The PDK used here is ASAP7 with modified .lib files: the timing, capacitance and power values were changed, while the .lef, .gds and wire RC files are unchanged. All results below are for the modified .lib, and differ from what the original PDK gives.

## src/rtl/uart_rx_cfg.sv

```systemverilog
// uart_rx_cfg
//   Parametrised UART receiver. It has a built-in sample-tick divider, a
//   2-flop input synchroniser, 3-sample majority voting and false-start
//   rejection. It flags parity, framing and overrun errors, and it holds one
//   received frame behind a valid/ready handshake.
//
// Ports
//   clk        in   system clock, rising edge
//   rst        in   asynchronous, active-low reset
//   rxd        in   asynchronous serial line, idle high
//   rx_data    out  received payload, LSB = first bit on the line
//   rx_valid   out  rx_data and error flags hold an unconsumed frame
//   rx_ready   in   consumer accepts the frame when rx_valid && rx_ready
//   parity_err out  parity mismatch for the held frame
//   frame_err  out  a stop bit voted 0 for the held frame
//   overrun    out  sticky: a frame completed while rx_valid was high
//   busy       out  receiver is inside a frame (not IDLE)
module uart_rx_cfg #(
  parameter int CLK_FREQ   = 100000000,
  parameter int BAUD       = 115200,
  parameter int OVERSAMPLE = 16,
  parameter int DATA_BITS  = 8,
  parameter int PARITY     = 0,
  parameter int STOP_BITS  = 1
) (
  input  logic                 clk,
  input  logic                 rst,
  input  logic                 rxd,
  output logic [DATA_BITS-1:0] rx_data,
  output logic                 rx_valid,
  input  logic                 rx_ready,
  output logic                 parity_err,
  output logic                 frame_err,
  output logic                 overrun,
  output logic                 busy
);

  localparam int DIV   = CLK_FREQ / (BAUD * OVERSAMPLE);
  localparam int M     = OVERSAMPLE / 2;
  localparam int CNT_W = (DIV > 1) ? $clog2(DIV) : 1;
  localparam int S_W   = $clog2(OVERSAMPLE);

  if (DIV < 1) begin : g_bad_div
    $error("uart_rx_cfg: CLK_FREQ too low for BAUD * OVERSAMPLE");
  end
  if ((OVERSAMPLE < 8) || (OVERSAMPLE % 2 != 0)) begin : g_bad_os
    $error("uart_rx_cfg: OVERSAMPLE must be even and >= 8");
  end
  if ((DATA_BITS < 5) || (DATA_BITS > 9)) begin : g_bad_bits
    $error("uart_rx_cfg: DATA_BITS must be 5..9");
  end
  if ((PARITY < 0) || (PARITY > 2) || (STOP_BITS < 1) || (STOP_BITS > 2)) begin : g_bad_fmt
    $error("uart_rx_cfg: PARITY must be 0..2 and STOP_BITS 1..2");
  end

  typedef enum logic [2:0] {S_IDLE, S_START, S_DATA, S_PARITY, S_STOP} state_t;

  state_t               state;
  logic                 sync1, rxs;
  logic [CNT_W-1:0]     cnt;
  logic [S_W-1:0]       s;
  logic [3:0]           bit_idx;
  logic                 stop_idx;
  logic                 samp_a, samp_b;
  logic [DATA_BITS-1:0] shreg;
  logic                 par_pend, frm_pend;
  logic                 tick, at_vote, at_end, vote, commit, par_x, par_bad;

  // The synchroniser idles high so that reset is not mistaken for a start bit.
  always_ff @(posedge clk or negedge rst) begin
    if (!rst) begin
      sync1 <= 1'b1;
      rxs   <= 1'b1;
    end else begin
      sync1 <= rxd;
      rxs   <= sync1;
    end
  end

  assign tick    = (state != S_IDLE) && (cnt == CNT_W'(DIV - 1));
  assign at_vote = tick && (s == S_W'(M + 1));
  assign at_end  = tick && (s == S_W'(OVERSAMPLE - 1));
  // Samples at M-1 and M are stored. The third sample is taken live at the M+1 tick.
  assign vote    = (samp_a & samp_b) | (samp_a & rxs) | (samp_b & rxs);
  assign commit  = (state == S_STOP) && at_vote && (stop_idx == 1'(STOP_BITS - 1));
  assign par_x   = (^shreg) ^ vote;
  assign par_bad = (PARITY == 1) ? ~par_x : par_x;
  assign busy    = (state != S_IDLE);

  // Frame state machine. The sample counter restarts at every bit boundary, so
  // each bit is re-centred on the ticks and does not depend on earlier bits.
  always_ff @(posedge clk or negedge rst) begin
    if (!rst) begin
      state    <= S_IDLE;
      cnt      <= '0;
      s        <= '0;
      bit_idx  <= '0;
      stop_idx <= 1'b0;
      samp_a   <= 1'b1;
      samp_b   <= 1'b1;
      shreg    <= '0;
      par_pend <= 1'b0;
      frm_pend <= 1'b0;
    end else begin
      if (state == S_IDLE) begin
        cnt <= '0;
      end else if (cnt == CNT_W'(DIV - 1)) begin
        cnt <= '0;
      end else begin
        cnt <= cnt + CNT_W'(1);
      end

      if (tick) begin
        if (s == S_W'(M - 1)) samp_a <= rxs;
        if (s == S_W'(M))     samp_b <= rxs;
        s <= at_end ? '0 : s + S_W'(1);
      end

      case (state)
        S_IDLE: begin
          if (!rxs) begin
            state    <= S_START;
            s        <= '0;
            bit_idx  <= '0;
            stop_idx <= 1'b0;
            par_pend <= 1'b0;
            frm_pend <= 1'b0;
          end
        end
        S_START: begin
          if (at_vote && vote) begin
            state <= S_IDLE;
            s     <= '0;
          end else if (at_end) begin
            state <= S_DATA;
          end
        end
        S_DATA: begin
          if (at_vote) shreg <= {vote, shreg[DATA_BITS-1:1]};
          if (at_end) begin
            if (bit_idx == 4'(DATA_BITS - 1)) begin
              state <= (PARITY != 0) ? S_PARITY : S_STOP;
            end else begin
              bit_idx <= bit_idx + 4'd1;
            end
          end
        end
        S_PARITY: begin
          if (at_vote) par_pend <= par_bad;
          if (at_end)  state <= S_STOP;
        end
        S_STOP: begin
          // The last stop bit ends the frame at its vote. This leaves half a
          // bit of slack to catch a back-to-back start edge.
          if (at_vote) begin
            if (!vote) frm_pend <= 1'b1;
            if (commit) begin
              state <= S_IDLE;
              s     <= '0;
            end
          end
          if (at_end) stop_idx <= 1'b1;
        end
        default: state <= S_IDLE;
      endcase
    end
  end

  // One-entry output register. A handshake and a commit on the same edge let
  // the new frame replace the accepted one without raising overrun.
  always_ff @(posedge clk or negedge rst) begin
    if (!rst) begin
      rx_data    <= '0;
      rx_valid   <= 1'b0;
      parity_err <= 1'b0;
      frame_err  <= 1'b0;
      overrun    <= 1'b0;
    end else begin
      if (rx_valid && rx_ready) begin
        rx_valid <= 1'b0;
        overrun  <= 1'b0;
      end
      if (commit) begin
        if (!rx_valid || rx_ready) begin
          rx_data    <= shreg;
          parity_err <= par_pend;
          frame_err  <= frm_pend | ~vote;
          rx_valid   <= 1'b1;
        end else begin
          overrun <= 1'b1;
        end
      end
    end
  end

endmodule

```

## config.mk

```make
export PLATFORM = asap7
export DESIGN_NAME = uart_rx_cfg
export DESIGN_NICKNAME = d
export VERILOG_FILES = /design/src/rtl/uart_rx_cfg.sv
export SDC_FILE = /design/constraint.sdc
export NUM_CORES = 1
export LEC_CHECK = 0
export BC_NLDM_LIB_FILES = /design/modified/asap7sc7p5t_AO_RVT_FF_nldm_211120.lib /design/modified/asap7sc7p5t_INVBUF_RVT_FF_nldm_220122.lib /design/modified/asap7sc7p5t_OA_RVT_FF_nldm_211120.lib /design/modified/asap7sc7p5t_SIMPLE_RVT_FF_nldm_211120.lib /design/modified/asap7sc7p5t_SEQ_RVT_FF_nldm_220123.lib
export BUFFER_PORTS_ARGS = -buffer_cell BUFx2_ASAP7_75t_R
export CAP_MARGIN = 20
export CORE_MARGIN = 1.2
export CORE_UTILIZATION = 45
export CORNER = BC
export CTS_CLUSTER_DIAMETER = 20
export CTS_CLUSTER_SIZE = 10
export DETAILED_ROUTE_END_ITERATION = 8
export PLACE_DENSITY_LB_ADDON = 0.2
export SLEW_MARGIN = 20
export SYNTH_ARGS = -nofsm -noshare
export SYNTH_HDL_FRONTEND = slang
export SYNTH_SLANG_ARGS = --single-unit
export TNS_END_PERCENT = 50
```

## constraint.sdc

```tcl
# times in ps, capacitances in fF
create_clock -name clk -period 240 [get_ports clk]
set_input_delay 24 -clock clk [delete_from_list [all_inputs] [get_ports clk]]
set_output_delay 24 -clock clk [all_outputs]
set_load 3 [all_outputs]
```

## asap7_excerpts/config.mk

```make
# Some lines of asap7/config.mk
# A value set with ?= is a default, which the design's own settings replace.
export DONT_USE_CELLS          = *x1p*_ASAP7* *xp*_ASAP7*
export DONT_USE_CELLS          += SDF* ICG*
export MIN_ROUTING_LAYER       ?= M2
export MIN_CLK_ROUTING_LAYER   ?= M4
export MAX_ROUTING_LAYER       ?= M7
```

## asap7_excerpts/tech.lef

```lef
# Some lines of asap7/lef/asap7_tech_1x_201209.lef
LAYER M1
  TYPE ROUTING ;
  DIRECTION VERTICAL ;
  PITCH 0.036 ;
  WIDTH 0.018 ;
END M1
LAYER M2
  TYPE ROUTING ;
  DIRECTION HORIZONTAL ;
  WIDTH 0.018 ;
  PITCH 0.045 0.036 ;
END M2
LAYER M3
  TYPE ROUTING ;
  DIRECTION VERTICAL ;
  PITCH 0.036 ;
  WIDTH 0.018 ;
END M3
LAYER M4
  TYPE ROUTING ;
  DIRECTION HORIZONTAL ;
  PITCH 0.048 ;
  WIDTH 0.024 ;
END M4
LAYER M5
  TYPE ROUTING ;
  DIRECTION VERTICAL ;
  PITCH 0.048 ;
  WIDTH 0.024 ;
END M5
LAYER M6
  TYPE ROUTING ;
  DIRECTION HORIZONTAL ;
  PITCH 0.064 ;
  WIDTH 0.032 ;
END M6
LAYER M7
  TYPE ROUTING ;
  DIRECTION VERTICAL ;
  PITCH 0.064 ;
  WIDTH 0.032 ;
  TYPE ROUTING ;
  DIRECTION VERTICAL ;
END M7
# Some lines of asap7/lef/asap7sc7p5t_28_R_1x_220121a.lef
SITE asap7sc7p5t
  CLASS CORE ;
  SIZE 0.054 BY 0.270 ;
END asap7sc7p5t
```

## asap7_excerpts/setRC.tcl

```tcl
# Some lines of asap7/setRC.tcl
# kohm/um and fF/um, for estimates until the routed wires are extracted.
set_layer_rc -layer M2 -resistance 4.62311E-02 -capacitance 1.84542E-01
set_layer_rc -layer M3 -resistance 3.63251E-02 -capacitance 1.53955E-01
set_layer_rc -layer M4 -resistance 2.03083E-02 -capacitance 1.89434E-01
set_layer_rc -layer M5 -resistance 1.93005E-02 -capacitance 1.71593E-01
set_layer_rc -layer M6 -resistance 1.18619E-02 -capacitance 1.76146E-01
set_layer_rc -layer M7 -resistance 1.25311E-02 -capacitance 1.47030E-01
set_wire_rc -signal -resistance 3.23151E-02 -capacitance 1.73323E-01
set_wire_rc -clock -resistance 5.13971E-02 -capacitance 1.44549E-01
```

## asap7_excerpts/modified/cells.lib

```liberty
/* modified .lib: these are not the original PDK's values */
/* Excerpt of the modified library that the flow read. It holds, for a selection of cell families,
   the type with the most total area after synthesis of the first run. It also covers part of the
   worst setup path after layout of the first run. Delay tables are given for some arcs of that
   path, cut to the rows and columns near its slews and loads. Where several tables fit an arc's
   edges, the slowest sets its delay; tables that set no delay on this path are left out. The other
   tables are samples, cut to their first index points. All files have the units and conditions of
   the first. Everything else is left out. */
/* /design/modified/asap7sc7p5t_AO_RVT_FF_nldm_211120.lib (modified) */
library (asap7sc7p5t_AO_RVT_FF_nldm_211120) {
  delay_model : table_lookup;
  capacitive_load_unit (1,ff);
  leakage_power_unit : "1pW";
  time_unit : "1ps";
  voltage_unit : "1V";
  nom_voltage : 0.77;
  lu_table_template (delay_template_7x7_x1) {
    variable_1 : input_net_transition;
    variable_2 : total_output_net_capacitance;
  }
  cell (AOI21x1_ASAP7_75t_R) {
    area : 0.11664;
    leakage_power () {
      value : 191.478;
    }
    pin (Y) {
      direction : output;
      function : "(!A1 * !B) + (!A2 * !B)";
      max_capacitance : 23.04;
      timing () {
        related_pin : "A1";
        timing_sense : negative_unate;
        timing_type : combinational;
        cell_rise (delay_template_7x7_x1) {
          index_1 ("5, 10, 20");
          index_2 ("0.36, 0.72");
          values ( \
            "4.29706, 5.04315", \
            "4.97401, 5.80343", \
            "5.90019, 6.85523" \
          );
        }
      }
    }
    pin (A1) {
      direction : input;
      capacitance : 1.28938;
    }
    pin (A2) {
      direction : input;
      capacitance : 1.13336;
    }
    pin (B) {
      direction : input;
      capacitance : 1.29128;
    }
  }
}
/* /design/modified/asap7sc7p5t_INVBUF_RVT_FF_nldm_220122.lib (modified) */
library (asap7sc7p5t_INVBUF_RVT_FF_nldm_211120) {
  lu_table_template (delay_template_7x7_x1) {
    variable_1 : input_net_transition;
    variable_2 : total_output_net_capacitance;
  }
  cell (BUFx6f_ASAP7_75t_R) {
    area : 0.1458;
    leakage_power () {
      value : 490.548;
    }
    pin (Y) {
      direction : output;
      function : "A";
      max_capacitance : 184.32;
      timing () {
        related_pin : "A";
        timing_sense : positive_unate;
        timing_type : combinational;
        cell_rise (delay_template_7x7_x1) {
          index_1 ("5, 10, 20");
          index_2 ("2.88, 5.76");
          values ( \
            "5.92519, 6.8255", \
            "6.76026, 7.65601", \
            "8.10391, 9.01005" \
          );
        }
      }
    }
    pin (A) {
      direction : input;
      capacitance : 1.57313;
    }
  }
  cell (INVx1_ASAP7_75t_R) {
    area : 0.04374;
    leakage_power () {
      value : 79.5835;
    }
    pin (Y) {
      direction : output;
      function : "!A";
      max_capacitance : 46.08;
      timing () {
        related_pin : "A";
        timing_sense : negative_unate;
        timing_type : combinational;
        cell_rise (delay_template_7x7_x1) {
          index_1 ("10, 20, 40");
          index_2 ("1.44, 2.88, 5.76");
          values ( \
            "7.45655, 10.7, 17.1596", \
            "9.82141, 13.6632, 20.1262", \
            "13.0783, 18.2246, 26.0173" \
          );
        }
      }
    }
    pin (A) {
      direction : input;
      capacitance : 0.820459;
    }
  }
}
/* /design/modified/asap7sc7p5t_OA_RVT_FF_nldm_211120.lib (modified) */
library (asap7sc7p5t_OA_RVT_FF_nldm_211120) {
  lu_table_template (delay_template_7x7_x1) {
    variable_1 : input_net_transition;
    variable_2 : total_output_net_capacitance;
  }
  power_lut_template (power_template_7x7_x1) {
    variable_1 : input_transition_time;
    variable_2 : total_output_net_capacitance;
  }
  cell (OA21x2_ASAP7_75t_R) {
    area : 0.10206;
    leakage_power () {
      value : 213.107;
    }
    pin (Y) {
      direction : output;
      function : "(A1 * B) + (A2 * B)";
      max_capacitance : 92.16;
      timing () {
        related_pin : "A2";
        timing_sense : positive_unate;
        timing_type : combinational;
        cell_rise (delay_template_7x7_x1) {
          index_1 ("20, 40, 80");
          index_2 ("1.44, 2.88, 5.76");
          values ( \
            "10.4322, 11.7996, 14.1584", \
            "12.4462, 13.8494, 16.2451", \
            "15.114, 16.5404, 18.9432" \
          );
        }
      }
      timing () {
        related_pin : "B";
        timing_sense : positive_unate;
        timing_type : combinational;
        when : "(A1 * !A2)";
        cell_rise (delay_template_7x7_x1) {
          index_1 ("10, 20, 40");
          index_2 ("11.52, 23.04");
          values ( \
            "17.2961, 25.5878", \
            "18.264, 26.5487", \
            "19.8825, 28.1845" \
          );
        }
      }
      internal_power () {
        related_pin : "B";
        when : "(!A1 * A2)";
        rise_power (power_template_7x7_x1) {
          index_1 ("5, 10");
          index_2 ("1.44, 2.88");
          values ( \
            "0.276375, 0.289165", \
            "0.268865, 0.280806" \
          );
        }
      }
    }
    pin (A1) {
      direction : input;
      capacitance : 0.704927;
    }
    pin (A2) {
      direction : input;
      capacitance : 0.739279;
    }
    pin (B) {
      direction : input;
      capacitance : 0.725406;
    }
  }
}
/* /design/modified/asap7sc7p5t_SIMPLE_RVT_FF_nldm_211120.lib (modified) */
library (asap7sc7p5t_SIMPLE_RVT_FF_nldm_250407) {
  lu_table_template (delay_template_7x7) {
    variable_1 : input_net_transition;
    variable_2 : total_output_net_capacitance;
  }
  power_lut_template (power_template_7x7) {
    variable_1 : input_transition_time;
    variable_2 : total_output_net_capacitance;
  }
  cell (AND2x2_ASAP7_75t_R) {
    area : 0.08748;
    cell_leakage_power : 133.429;
    leakage_power () {
      value : 133.429;
    }
    pin (Y) {
      direction : output;
      function : "(A * B)";
      max_capacitance : 92.16;
    }
    pin (A) {
      direction : input;
      capacitance : 0.63339;
    }
    pin (B) {
      direction : input;
      capacitance : 0.646252;
    }
  }
  cell (AND3x1_ASAP7_75t_R) {
    area : 0.08748;
    pin (Y) {
      direction : output;
      function : "(A * B * C)";
      max_capacitance : 46.08;
      timing () {
        related_pin : "B";
        timing_sense : positive_unate;
        timing_type : combinational;
        cell_rise (delay_template_7x7) {
          index_1 ("20, 40, 80");
          index_2 ("5.76, 11.52");
          values ( \
            "29.8007, 42.9378", \
            "32.4198, 45.5998", \
            "35.9106, 49.1976" \
          );
        }
      }
    }
    pin (A) {
      direction : input;
      capacitance : 0.731721;
    }
    pin (B) {
      direction : input;
      capacitance : 0.685941;
    }
    pin (C) {
      direction : input;
      capacitance : 0.722867;
    }
  }
  cell (AND3x2_ASAP7_75t_R) {
    area : 0.10206;
    pin (Y) {
      direction : output;
      function : "(A * B * C)";
      max_capacitance : 92.16;
      timing () {
        related_pin : "B";
        timing_sense : positive_unate;
        timing_type : combinational;
        cell_rise (delay_template_7x7) {
          index_1 ("40, 80");
          index_2 ("1.44, 2.88");
          values ( \
            "23.0282, 25.5962", \
            "27.2286, 29.857" \
          );
        }
      }
    }
    pin (A) {
      direction : input;
      capacitance : 0.732621;
    }
    pin (B) {
      direction : input;
      capacitance : 0.685815;
    }
    pin (C) {
      direction : input;
      capacitance : 0.72298;
    }
  }
  cell (NAND2x1_ASAP7_75t_R) {
    area : 0.08748;
    cell_leakage_power : 113.916;
    leakage_power () {
      value : 113.916;
    }
    pin (Y) {
      direction : output;
      function : "(!A) + (!B)";
      max_capacitance : 46.08;
      timing () {
        related_pin : "A";
        timing_sense : negative_unate;
        timing_type : combinational;
        cell_rise (delay_template_7x7) {
          index_1 ("5, 10, 20");
          index_2 ("0.72, 1.44, 2.88");
          values ( \
            "5.89375, 7.41547, 10.3735", \
            "7.13942, 8.67023, 11.6484", \
            "9.34367, 11.1651, 14.2606" \
          );
        }
      }
      internal_power () {
        related_pin : "B";
        rise_power (power_template_7x7) {
          index_1 ("5, 10, 20");
          index_2 ("0.72, 1.44, 2.88");
          values ( \
            "0.33928, 0.370942, 0.399913", \
            "0.309443, 0.336914, 0.368866", \
            "0.298895, 0.315329, 0.337376" \
          );
        }
      }
    }
    pin (A) {
      direction : input;
      capacitance : 1.0574;
    }
    pin (B) {
      direction : input;
      capacitance : 1.05894;
    }
  }
  cell (NOR2x1_ASAP7_75t_R) {
    area : 0.08748;
    cell_leakage_power : 68.3506;
    leakage_power () {
      value : 68.3506;
    }
    pin (Y) {
      direction : output;
      function : "(!A * !B)";
      max_capacitance : 46.08;
      timing () {
        related_pin : "A";
        timing_sense : negative_unate;
        timing_type : combinational;
        cell_rise (delay_template_7x7) {
          index_1 ("5, 10");
          index_2 ("0.72, 1.44");
          values ( \
            "5.28561, 6.75721", \
            "6.23502, 7.75359" \
          );
        }
      }
    }
    pin (A) {
      direction : input;
      capacitance : 1.23107;
    }
    pin (B) {
      direction : input;
      capacitance : 1.24773;
    }
  }
  cell (OR3x1_ASAP7_75t_R) {
    area : 0.08748;
    cell_leakage_power : 155.078;
    leakage_power () {
      value : 155.078;
    }
    pin (Y) {
      direction : output;
      function : "(A) + (B) + (C)";
      max_capacitance : 46.08;
      timing () {
        related_pin : "A";
        timing_sense : positive_unate;
        timing_type : combinational;
        cell_rise (delay_template_7x7) {
          index_1 ("5, 10");
          index_2 ("0.72, 1.44, 2.88");
          values ( \
            "5.29233, 6.39503, 8.46187", \
            "6.03787, 7.14196, 9.21278" \
          );
        }
      }
    }
    pin (A) {
      direction : input;
      capacitance : 0.634084;
    }
    pin (B) {
      direction : input;
      capacitance : 0.594791;
    }
    pin (C) {
      direction : input;
      capacitance : 0.62688;
    }
  }
  cell (TIEHIx1_ASAP7_75t_R) {
    area : 0.04374;
    cell_leakage_power : 1.9459;
    leakage_power () {
      value : 1.9459;
    }
    pin (H) {
      direction : output;
      function : "1";
    }
  }
  cell (XNOR2x2_ASAP7_75t_R) {
    area : 0.16038;
    cell_leakage_power : 341.147;
    leakage_power () {
      value : 341.147;
    }
    pin (Y) {
      direction : output;
      function : "(A * B) + (!A * !B)";
      max_capacitance : 92.16;
      timing () {
        related_pin : "A";
        timing_sense : non_unate;
        timing_type : combinational;
        cell_rise (delay_template_7x7) {
          index_1 ("5, 10, 20");
          index_2 ("1.44, 2.88");
          values ( \
            "10.575, 11.7314", \
            "11.1643, 12.3234", \
            "12.1956, 13.3532" \
          );
        }
      }
    }
    pin (A) {
      direction : input;
      capacitance : 1.26622;
    }
    pin (B) {
      direction : input;
      capacitance : 1.18678;
    }
  }
}
/* /design/modified/asap7sc7p5t_SEQ_RVT_FF_nldm_220123.lib (modified) */
library (asap7sc7p5t_SEQ_RVT_FF_nldm_220123) {
  lu_table_template (delay_template_7x7) {
    variable_1 : input_net_transition;
    variable_2 : total_output_net_capacitance;
  }
  power_lut_template (passive_power_template_7x1) {
    variable_1 : input_transition_time;
  }
  cell (DFFASRHQNx1_ASAP7_75t_R) {
    area : 0.37908;
    leakage_power () {
      value : 381.342;
    }
    pin (QN) {
      direction : output;
      function : "IQN";
      max_capacitance : 46.08;
      timing () {
        related_pin : "CLK";
        timing_sense : non_unate;
        timing_type : rising_edge;
        cell_fall (delay_template_7x7) {
          index_1 ("10, 20, 40");
          index_2 ("2.88, 5.76");
          values ( \
            "34.2891, 41.1267", \
            "36.2804, 43.1183", \
            "39.2181, 46.0615" \
          );
        }
      }
    }
    pin (CLK) {
      direction : input;
      capacitance : 0.659129;
      internal_power () {
        when : "(!D * !RESETN * !SETN * !QN)";
        rise_power (passive_power_template_7x1) {
          index_1 ("5, 10");
          values ( \
            "0.51513, 0.507676" \
          );
        }
      }
    }
    pin (D) {
      direction : input;
      capacitance : 0.816692;
    }
    pin (RESETN) {
      direction : input;
      capacitance : 1.05181;
    }
    pin (SETN) {
      direction : input;
      capacitance : 1.52544;
    }
    ff (IQN,IQNN) {
      clear : "!SETN";
      clocked_on : "CLK";
      next_state : "!D";
      preset : "!RESETN";
    }
  }
}
```

(results with the modified .lib)
After elaboration in Yosys (flattened, before gate mapping)
Index checks and enable logic that the tools add are counted.
- $add $sub $neg: 3
- multiply operators: 0
- div/mod/pow operators: 0
- magnitude comparators: 0
- eq/ne operators: 21
- shift-type cells: 0
- muxes and demuxes: 36
- bitwise gates (word level): 9
- reductions and logical operators: 24
- operator list (cell ; count):
    4-bit 2-to-1 mux ; 9
    3-bit 2-to-1 mux ; 8
    2-bit inequality test, second input constant ; 10
    3-bit case mux with 5 select lines ; 1
    4-bit == test, second input constant ; 3
    6-bit 2-to-1 mux ; 2
    4-bit case mux with 3 select lines ; 1
    1-bit 2-to-1 mux ; 11
    4-bit by 1-bit adder with 4-bit output, second input constant ; 2
    4-bit by 3-bit == test with 1-bit output, second input constant ; 2
    4-bit case mux with 2 select lines ; 1
    2-bit AND reduction ; 4
    4-bit AND reduction ; 2
    8-bit parity ; 1
    1-bit logical AND ; 7
    7-bit AND reduction ; 1
    6-bit by 1-bit adder with 6-bit output, second input constant ; 1
    3-bit by 2-bit == test with 1-bit output, second input constant ; 2
    6-bit == test, second input constant ; 1
    1-bit case mux with 2 select lines ; 3
    3-bit AND reduction ; 2
    2-bit nonzero test ; 3
    1-bit AND ; 3
    3-bit by 1-bit == test with 1-bit output, second input constant ; 1
    other kinds (9) ; 12
- bits in registers: 44
- bits in latches: 0
- memory bits (writable): 0
- ROM bits: 0
- input bits: 4
- output and inout port bits: 13
- logic and storage cells: 110
- memories: 0

Logic depth before layout (Yosys ltp)
Gate-level depths: netlist of the first run.
- depth in word-level cells: 8
- depth in mapped cells: 9
- depth with buffers taken out: 7

Worst setup path before layout of the first run
OpenSTA, ideal clock, no wires.
- kind: register to register
- from: register cnt[0]
- to: register frame_err
- library setup time: 10.2 ps
- data arrival time: 135.6 ps
- data required time: 229.8 ps
- slack: 94.1 ps
- cell stages (with the launch flop): 9
- path buffers: 3
- clock period less this slack: 145.9 ps
- cell sequence: DFFASRHQNx1 -> NOR2x2 -> AND5x2 -> BUFx6f -> AND3x2 -> OA21x2 -> BUFx6f -> BUFx12f -> OA21x2
- longest elaborated chain between the ends: 6
- ends and longest elaborated chain (item ; line ; text):
    start: declaration ; 60 ; logic [CNT_W-1:0] cnt;
    start signal: assignment ; 110 ; cnt <= cnt + CNT_W'(1);
    6-bit == test ; 80 ; assign tick = (state != S_IDLE) && (cnt == CNT_W'(DIV - 1));
    1-bit logical AND ; 80 ;
    1-bit logical AND ; 81 ; assign at_vote = tick && (s == S_W'(M + 1));
    1-bit logical AND (2 in a row) ; 85 ; assign commit = (state == S_STOP) && at_vote && (stop_idx == 1'(STOP_BITS - 1));
    2-bit AND reduction (no line) ; -- ;
    end signal: assignment ; 187 ; frame_err <= frm_pend | ~vote;
    end: declaration ; 33 ; output logic frame_err,
Every way passes these cells.
A chain may end at the register's enable or synchronous reset.

Final worst setup path of the first run
- from: register s[3]
- to: register rx_data[4]
- longest elaborated chain between the ends: 5
- ends and longest elaborated chain (item ; line ; text):
    start: declaration ; 61 ; logic [S_W-1:0] s;
    start signal: assignment ; 116 ; s <= at_end ? '0 : s + S_W'(1);
    4-bit == test ; 81 ;
    1-bit logical AND ; 81 ;
    1-bit logical AND (2 in a row) ; 85 ;
    2-bit AND reduction (no line) ; -- ;
    end signal: assignment ; 185 ; rx_data <= shreg;
    end: declaration ; 29 ; output logic [DATA_BITS-1:0] rx_data,
Every way passes these cells.

Cells and area after synthesis of the first run, for the excerpt's cell types
- cells by type (cell type ; count ; area of all instances (µm²)):
    DFFASRHQNx1 ; 44 ; 16.680
    OA21x2 ; 22 ; 2.245
    NAND2x1 ; 21 ; 1.837
    XNOR2x2 ; 8 ; 1.283
    INVx1 ; 29 ; 1.268
    AOI21x1 ; 10 ; 1.166
    AND2x2 ; 12 ; 1.050
    AND3x1 ; 12 ; 1.050
    OR3x1 ; 8 ; 0.700
    BUFx6f ; 3 ; 0.437
    NOR2x1 ; 5 ; 0.437
    AND3x2 ; 3 ; 0.306
    TIEHIx1 ; 1 ; 0.044
    types not in the excerpt (22) ; 51 ; 6.196
    all cells ; 229 ; 34.700

Worst setup path after layout of the first run, arc by arc
With extracted wires. A load is pins plus wire; the timer also models wire resistance, so a delay can differ from the table's value at that load.
- kind: register to register
- clock arrival at the launching flip-flop: 23.4 ps
- arcs (cell type ; pins ; transitions ; input wire delay (ps) ; input slew (ps) ; fanout ; load (fF) ; cell delay (ps)):
    DFFASRHQNx1 ; CLK to QN ; rise to fall ; 0.0 ; 20.1 ; 3 ; 3.17 ; 36.9
    INVx1 ; A to Y ; fall to rise ; 0.2 ; 20.5 ; 4 ; 3.56 ; 15.2
    AND3x1 ; B to Y ; rise to rise ; 0.1 ; 21.8 ; 11 ; 9.87 ; 38.7
    AND3x2 ; B to Y ; rise to rise ; 1.7 ; 56.3 ; 2 ; 2.73 ; 26.9
    OA21x2 ; B to Y ; rise to rise ; 0.4 ; 13.2 ; 19 ; 17.94 ; 20.8
    OA21x2 ; A2 to Y ; rise to rise ; 3.1 ; 34.4 ; 1 ; 0.86 ; 11.3
- data arrival time: 178.8 ps
- data required time: 253.9 ps
- slack: 75.1 ps

(results with the modified .lib)
==> flow_metrics.py, run 1 <==
metrics = {
    "outcome": {
        "status": "finished clean",
    },
    "yosys": {
        "syn_inst": 229,
        "yosysMostFrequentCell": "DFFASRHQNx1",
        "yosys_warnings": 1,
        "synth_top_cell_area_share_pct": 48.1,
        "synth_area_leader_cell": "DFFASRHQNx1",
        "synth_cell_types": 35,
        "synthArstFlopShare_pct": 100,
        "synth_area_leaders": "DFFASRHQNx1, OA21x2, NAND2x1, XNOR2x2, INVx1",
        "synth_seq_area_share_pct": 48.1,
        "avgSynthCellArea_sq_um": 0.152,
        "synth-seq-cells": 44,
        "syn-cell-area_sq_um": 34.7,
        "synth.top_cells.by_count": "DFFASRHQNx1, INVx1, OA21x2, NAND2x1",
        "synthFlopType": "DFFASRHQNx1",
    },
    "drt": {
        "wl_m4_um": 45,
        "vias_per_cell": 6.10,
        "top_layer": "M5",
        "drt_iter0_markers": 73,
        "drc": 0,
        "wl_m3_um": 251,
        "postRouteAntennaNets": 0,
        "vias": 2135,
        "wl_per_cell_um": 1.49,
        "first_pass_iters": 2,
        "m2_length_um": 217,
        "routed_wl_um": 523,
    },
    "min_path": {
        "hold_path_class": "in2reg",
        "hold_depth": 2,
        "hold_path_startpoint": "rxd",
    },
    "critical_path": {
        "criticalPathCategory": "reg2reg",
        "slowest_stage": "AND3x1",
        "timing.rr.start": "s[3]",
        "r2r-end": "rx_data[4]",
        "endpoint": "rx_data[4]",
        "rr_worst_depth": 5,
        "r2r_slack_ps": 75,
        "arrival_ps": 179,
        "cp_common_cell": "OA21x2",
        "startpoint": "s[3]",
        "slowest_delay_ps": 39,
        "path_max_fanout": 19,
        "crit_chain": "INVx1 > AND3x1 > AND3x2 > OA21x2 > OA21x2",
        "required_ps": 254,
        "cp-start-kind": "register",
        "end_kind": "register",
    },
    "power": {
        "power_frac_comb_pct": 4.1,
        "p_int_w": 0.000302,
        "pwr-share-seq_pct": 56.9,
        "p_sw_w": 0.000127,
        "peakVddDrop_mv": 3.24,
        "swShare_pct": 29.5,
        "p_leak_nw": 37.6,
        "clkPwrFrac_pct": 39.0,
        "power.density_nw_per_um2": 11000,
    },
    "clock_tree": {
        "cts.repair.resized": 0,
        "clk_pin_slew_ps": 20,
        "post-cts-setup-buffers": 0,
        "clock-sinks": 44,
        "cts_tree": "built",
        "numCtsBuffers": 5,
        "clockBufferDepth": 2,
        "clock_latency_ps": 23,
        "cts_max_level": 2,
        "root_buffer": "BUFx2",
    },
    "timing": {
        "finalSetupTns_ps": 0,
        "rsz0062_at_grt": "false",
        "max_freq_ghz": 6.07,
        "setup_viol": 0,
        "min_period_over_period_pct": 68.7,
        "maxSlewHeadroom_pct": 63.7,
        "hold_viol": 0,
        "finalMaxSlewViolations": 0,
        "tightest_slew_ps": 116,
        "skew_ps": 3.44,
        "min_period_ps": 165,
    },
    "final_layout": {
        "num_antenna_cells": 0,
        "final_nets": 291,
        "stdcell_area_sq_um": 39.1,
        "drive_gt1_share_pct": 29.5,
        "syn2layout_area_growth_pct": 12.6,
    },
    "global_route": {
        "overflow": 0,
        "grt_pass1_vias": 1909,
        "grt_max_degree": 45,
        "grt_usage_pct": 5.31,
        "grt_pass1_wl_um": 865,
    },
    "flow_run": {
        "cap_violations": 0,
    },
    "floorplanning": {
        "initial_core_util_pct": 47.7,
        "ios": 17,
        "die_y_um": 11.2,
        "die-area_sq_um": 125,
        "row_count": 31,
        "coreArea_sq_um": 72.8,
        "die_w_um": 11.2,
    },
    "place": {
        "gp_congestion": 0.542,
        "dp_hpwl_um": 398,
        "io_buffers": 16,
        "placed_cell_area_sq_um": 38.4,
    },
}
how the worst min path moves through the flow:
stage,to
3_5_place_dp,sync1
5_1_grt,sync1
6_report,sync1
2_1_floorplan,rxs
3_3_place_gp,sync1
4_1_cts,sync1
worst max-delay path, delay by kind of cell (launching register included):
family	cells	cell delay, ps
flip-flops	1	37
AO/OA/AOI/OAI	2	32
buffers and inverters	1	15
AND/OR/NAND/NOR	2	66
layout make-up:
cell class	count	area, sq um
multi-input combinational	145	15.5
inverter	30	1.33
fill	394	33.7
clock buffer	6	0.437
sequential	44	16.7
timing repair buffer	17	1.24
tap	62	1.81
clock inverter	2	0.146
tie	44	1.92
power groups by stage:
stage | Combinational (W) | Sequential, W | Clock, W
final | 0.0000178 | 0.000244 | 0.000167
after global routing | 0.0000192 | 0.000244 | 0.000178
after CTS | 0.0000178 | 0.000244 | 0.000173
after detailed placement | 0.0000173 | 0.000252 | 0
after global placement | 0.0000171 | 0.000252 | 0
after floorplan | 0.00000981 | 0.000251 | 0
registers in the layout, indices dropped and copies added (netlist names):
register,flops
par_pend,1
state,3
samp_b,1
rx_valid,1
cnt,6
rxs,1
samp_a,1
shreg,8
rx_data,8
s,4
overrun,1
frame_err,1
bit_idx,4
stop_idx,1
frm_pend,1
sync1,1
parity_err,1
metal layers:
| layer | GRT usage [%] | up-vias |
|---|---|---|
| M7 | 0 | - |
| M6 | 0 | 0 |
| M5 | 1.24 | 0 |
| M4 | 1.84 | 10 |
| M3 | 10.4 | 92 |
| M2 | 12.5 | 1198 |
| M1 | - | 835 |
repair_timing:
action                                  CTS  global route
endpoints found under the hold margin     1             0
hold buffers                              1             0
endpoints found under the setup margin    0             0
placed cells by master (no fill, tap or decap), types with 8 or more instances in the layout:
cell type    instances
AOI21x1             10
NAND2x1             21
AO21x1               9
OR3x1                8
DFFASRHQNx1         44
OA21x2              22
XNOR2x2              8
INVx1               29
BUFx2               23
AND2x2              12
AND3x1              12
TIEHIx1             44
through the flow:
step | total power (W) | cells | util, % | worst slack (ps) | hold slack [ps]
global route | 0.000441 | 350 | 53.7 | 70.5 | 0.571
global placement | 0.000269 | 341 | 52.8 | 82.2 | 22.9
CTS | 0.000434 | 350 | 53.7 | 77.3 | 1.91
floorplan | 0.000261 | 272 | - | 94.1 | 5.69
finish | 0.000429 | 350 | 53.7 | 75.1 | 1.96
detailed placement | 0.000269 | 341 | 52.8 | 80.4 | 22.9
kinds of logic after synthesis:
group / Yosys count / synth area share [%]
buffers and inverters: 39 / 7.10
other: 1 / 0.126
AO/OA/AOI/OAI: 51 / 16.1
AND/OR/NAND/NOR: 84 / 24.0
flip-flops: 44 / 48.1
XOR/XNOR: 10 / 4.62
Note: power is estimated with default switching activity, not from simulation.
==> inputs of run 2 (changes only) <==
ABC_AREA = 1   (was default)
clock period = 140 ps   (was 240 ps; I/O delays follow)
(results with the modified .lib)
==> run 2 against run 1 <==
  * Clock-buffer cell count unchanged
  * Cell count increased by 10%
  * Critical path depth is 2 higher
  * Clock power up 87%
  * Global-route usage up 0.065 points
  * Register-to-register slack got worse by 70 ps
  * Area after synthesis rose by 0.17%
  * Maximum frequency grew 22%
  * Critical path type unchanged
  * Largest power group unchanged
  * Combinational power rose to 4.1 times the previous value
  * Flip-flop and latch count stayed put
  * Sequential power is 93% higher
  * First-iteration DRC count shrank 47%
==> flow_metrics.py, run 2 <==
metrics = {
    "timing": {
        "finalMaxSlewViolations": 0,
        "hold_slack_ps": 2.03,
        "rsz0062_at_grt": "false",
        "min_period_over_period_pct": 96.7,
        "tightest_slew_ps": 32.7,
        "skew_ps": 3.15,
        "max_freq_ghz": 7.39,
        "finalSetupTns_ps": 0,
        "min_period_ps": 135,
        "maxSlewHeadroom_pct": 89.8,
        "setup_viol": 0,
        "hold_viol": 0,
    },
    "floorplanning": {
        "coreArea_sq_um": 72.8,
        "die_y_um": 11.2,
        "row_count": 31,
        "initial_core_util_pct": 47.8,
        "ios": 17,
        "die-area_sq_um": 125,
        "die_w_um": 11.2,
    },
    "drt": {
        "first_pass_iters": 3,
        "postRouteAntennaNets": 0,
        "m2_length_um": 214,
        "drc": 0,
        "drt_iter0_markers": 39,
        "wl_per_cell_um": 1.33,
        "wl_m4_um": 31,
        "wl_m3_um": 253,
        "vias_per_cell": 5.60,
        "vias": 2162,
        "routed_wl_um": 512,
    },
    "clock_tree": {
        "hold_buffers": 9,
        "root_buffer": "BUFx2",
        "cts.repair.resized": 0,
        "cts_tree": "built",
        "post-cts-setup-buffers": 0,
        "clock_latency_ps": 23,
        "clk_pin_slew_ps": 20,
        "clockBufferDepth": 2,
        "cts_max_level": 2,
        "clock-sinks": 44,
        "numCtsBuffers": 5,
    },
    "yosys": {
        "synth-seq-cells": 44,
        "synth_area_leaders": "DFFASRHQNx1, NAND2x1, OA21x2, OAI21x1, INVx1",
        "synthFlopType": "DFFASRHQNx1",
        "yosysMostFrequentCell": "DFFASRHQNx1",
        "synth_area_leader_cell": "DFFASRHQNx1",
        "synth_seq_area_share_pct": 48.0,
        "synth_top_cell_area_share_pct": 48.0,
        "syn_inst": 242,
        "synthArstFlopShare_pct": 100,
        "synth.top_cells.by_count": "DFFASRHQNx1, INVx1, NAND2x1, OA21x2, NOR2x1",
        "avgSynthCellArea_sq_um": 0.144,
        "synth_cell_types": 28,
        "syn-cell-area_sq_um": 34.8,
        "yosys_warnings": 1,
    },
    "global_route": {
        "grtUsagem3_pct": 10.5,
        "grt_pass1_wl_um": 866,
        "grt_max_degree": 30,
        "overflow": 0,
        "grt-busiest-layer": "M2",
        "m2_usage_pct": 12.2,
        "use_m4_pct": 1.74,
        "grt_usage_pct": 5.37,
        "grt_pass1_vias": 1983,
    },
    "critical_path": {
        "criticalPathCategory": "reg2reg",
        "required_ps": 154,
        "r2r_slack_ps": 5,
        "arrival_ps": 149,
        "end_kind": "register",
        "r2r-end": "rx_data[4]",
        "path_max_fanout": 19,
        "cp-start-kind": "register",
        "rr_worst_depth": 7,
        "timing.rr.start": "cnt[2]",
    },
    "place": {
        "dp_hpwl_um": 401,
        "io_buffers": 16,
        "gp_congestion": 0.550,
    },
    "flow_run": {
        "cap_violations": 0,
    },
    "outcome": {
        "status": "finished clean",
    },
    "final_layout": {
        "drive_gt1_share_pct": 29.9,
        "syn2layout_area_growth_pct": 19.3,
        "num_antenna_cells": 0,
        "final_cell_mix": "DFFASRHQNx1, TIEHIx1, INVx1, BUFx2, NAND2x1",
        "reg.largest.list": "rx_data: 8 flops, shreg: 8 flops, cnt: 6 flops",
        "final_nets": 327,
        "n_fill_cell": 410,
    },
    "min_path": {
        "hold_path_class": "in2async",
    },
    "power": {
        "peakVddDrop_mv": 6.09,
        "p_leak_nw": 40.9,
        "power.density_nw_per_um2": 20700,
    },
}
-- run 2: cell count changes in the layout (fill, tap and decap cells not counted), moves of 8 or more --
cell,before,now
NOR2x1,5,20
OAI21x1,6,17
BUFx3,0,9
AND2x2,12,4
INVx1,29,41
-- run 2: how the worst max path moves through the flow --
stage | end | startpoint
global route | s[2] | cnt[0]
finish | rx_data[4] | cnt[2]
floorplan | bit_idx[0] | state[1]
detailed placement | s[2] | cnt[2]
global placement | s[2] | cnt[2]
CTS | bit_idx[3] | cnt[2]
-- run 2: critical path, cell delays in order (launching register included) --
cell and delay (ps):
DFFASRHQNx1 39, INVx2 8, NAND2x1 5, OR3x1 18
OR5x2 25, NOR2x2 7, BUFx6f 9, OA21x2 10
-- run 2: cell type report --
cell class	count	area [sq um]	area share [%]
flip-flops and latches	44	16.7	40.2
multi-input cells	146	15.4	37.1
repair buffers	36	2.90	7.00
inverters	46	2.10	5.07
tie cells	44	1.92	4.64
well taps	62	1.81	4.36
clock buffers	6	0.481	1.16
clock inverters	2	0.175	0.422
-- run 2: report_power, final --
part	internal [W]	total, W	leakage (nW)	switching [W]
registers	0.000469	0.000472	9.41	0.00000312
logic	0.0000287	0.0000727	30.6	0.0000440
clock network	0.000114	0.000313	0.891	0.000200
-- run 2: cells by family after synthesis --
group / after synthesis / share of synthesized area, %
buf+inv: 51 / 7.63
flops: 44 / 48.0
other cells: 1 / 0.126
compound gates: 53 / 16.3
fa+ha+maj: 1 / 0.378
simple gates: 80 / 22.1
xor+xnor: 12 / 5.54
-- run 2: routing by layer --
layer / vias up / part of all wire (%)
M4: 12 / 6.1
M7: - / 0
M1: 881 / -
M6: 0 / 0
M3: 62 / 49
M2: 1207 / 42
M5: 0 / 2.5
-- run 2: stage by stage --
stage          util, %  total power (W)  worst slack, ps  cell area (sq um)  std cells
6_report          57.0         0.000858             4.67               41.5        386
3_5_place_dp      55.2         0.000552             8.09               40.1        369
5_1_grt           57.0         0.000882             1.34               41.5        386
2_1_floorplan        -         0.000522             2.76               36.6        285
4_1_cts           57.0         0.000864             6.53               41.5        386
3_3_place_gp      55.2         0.000552             9.92               40.1        369
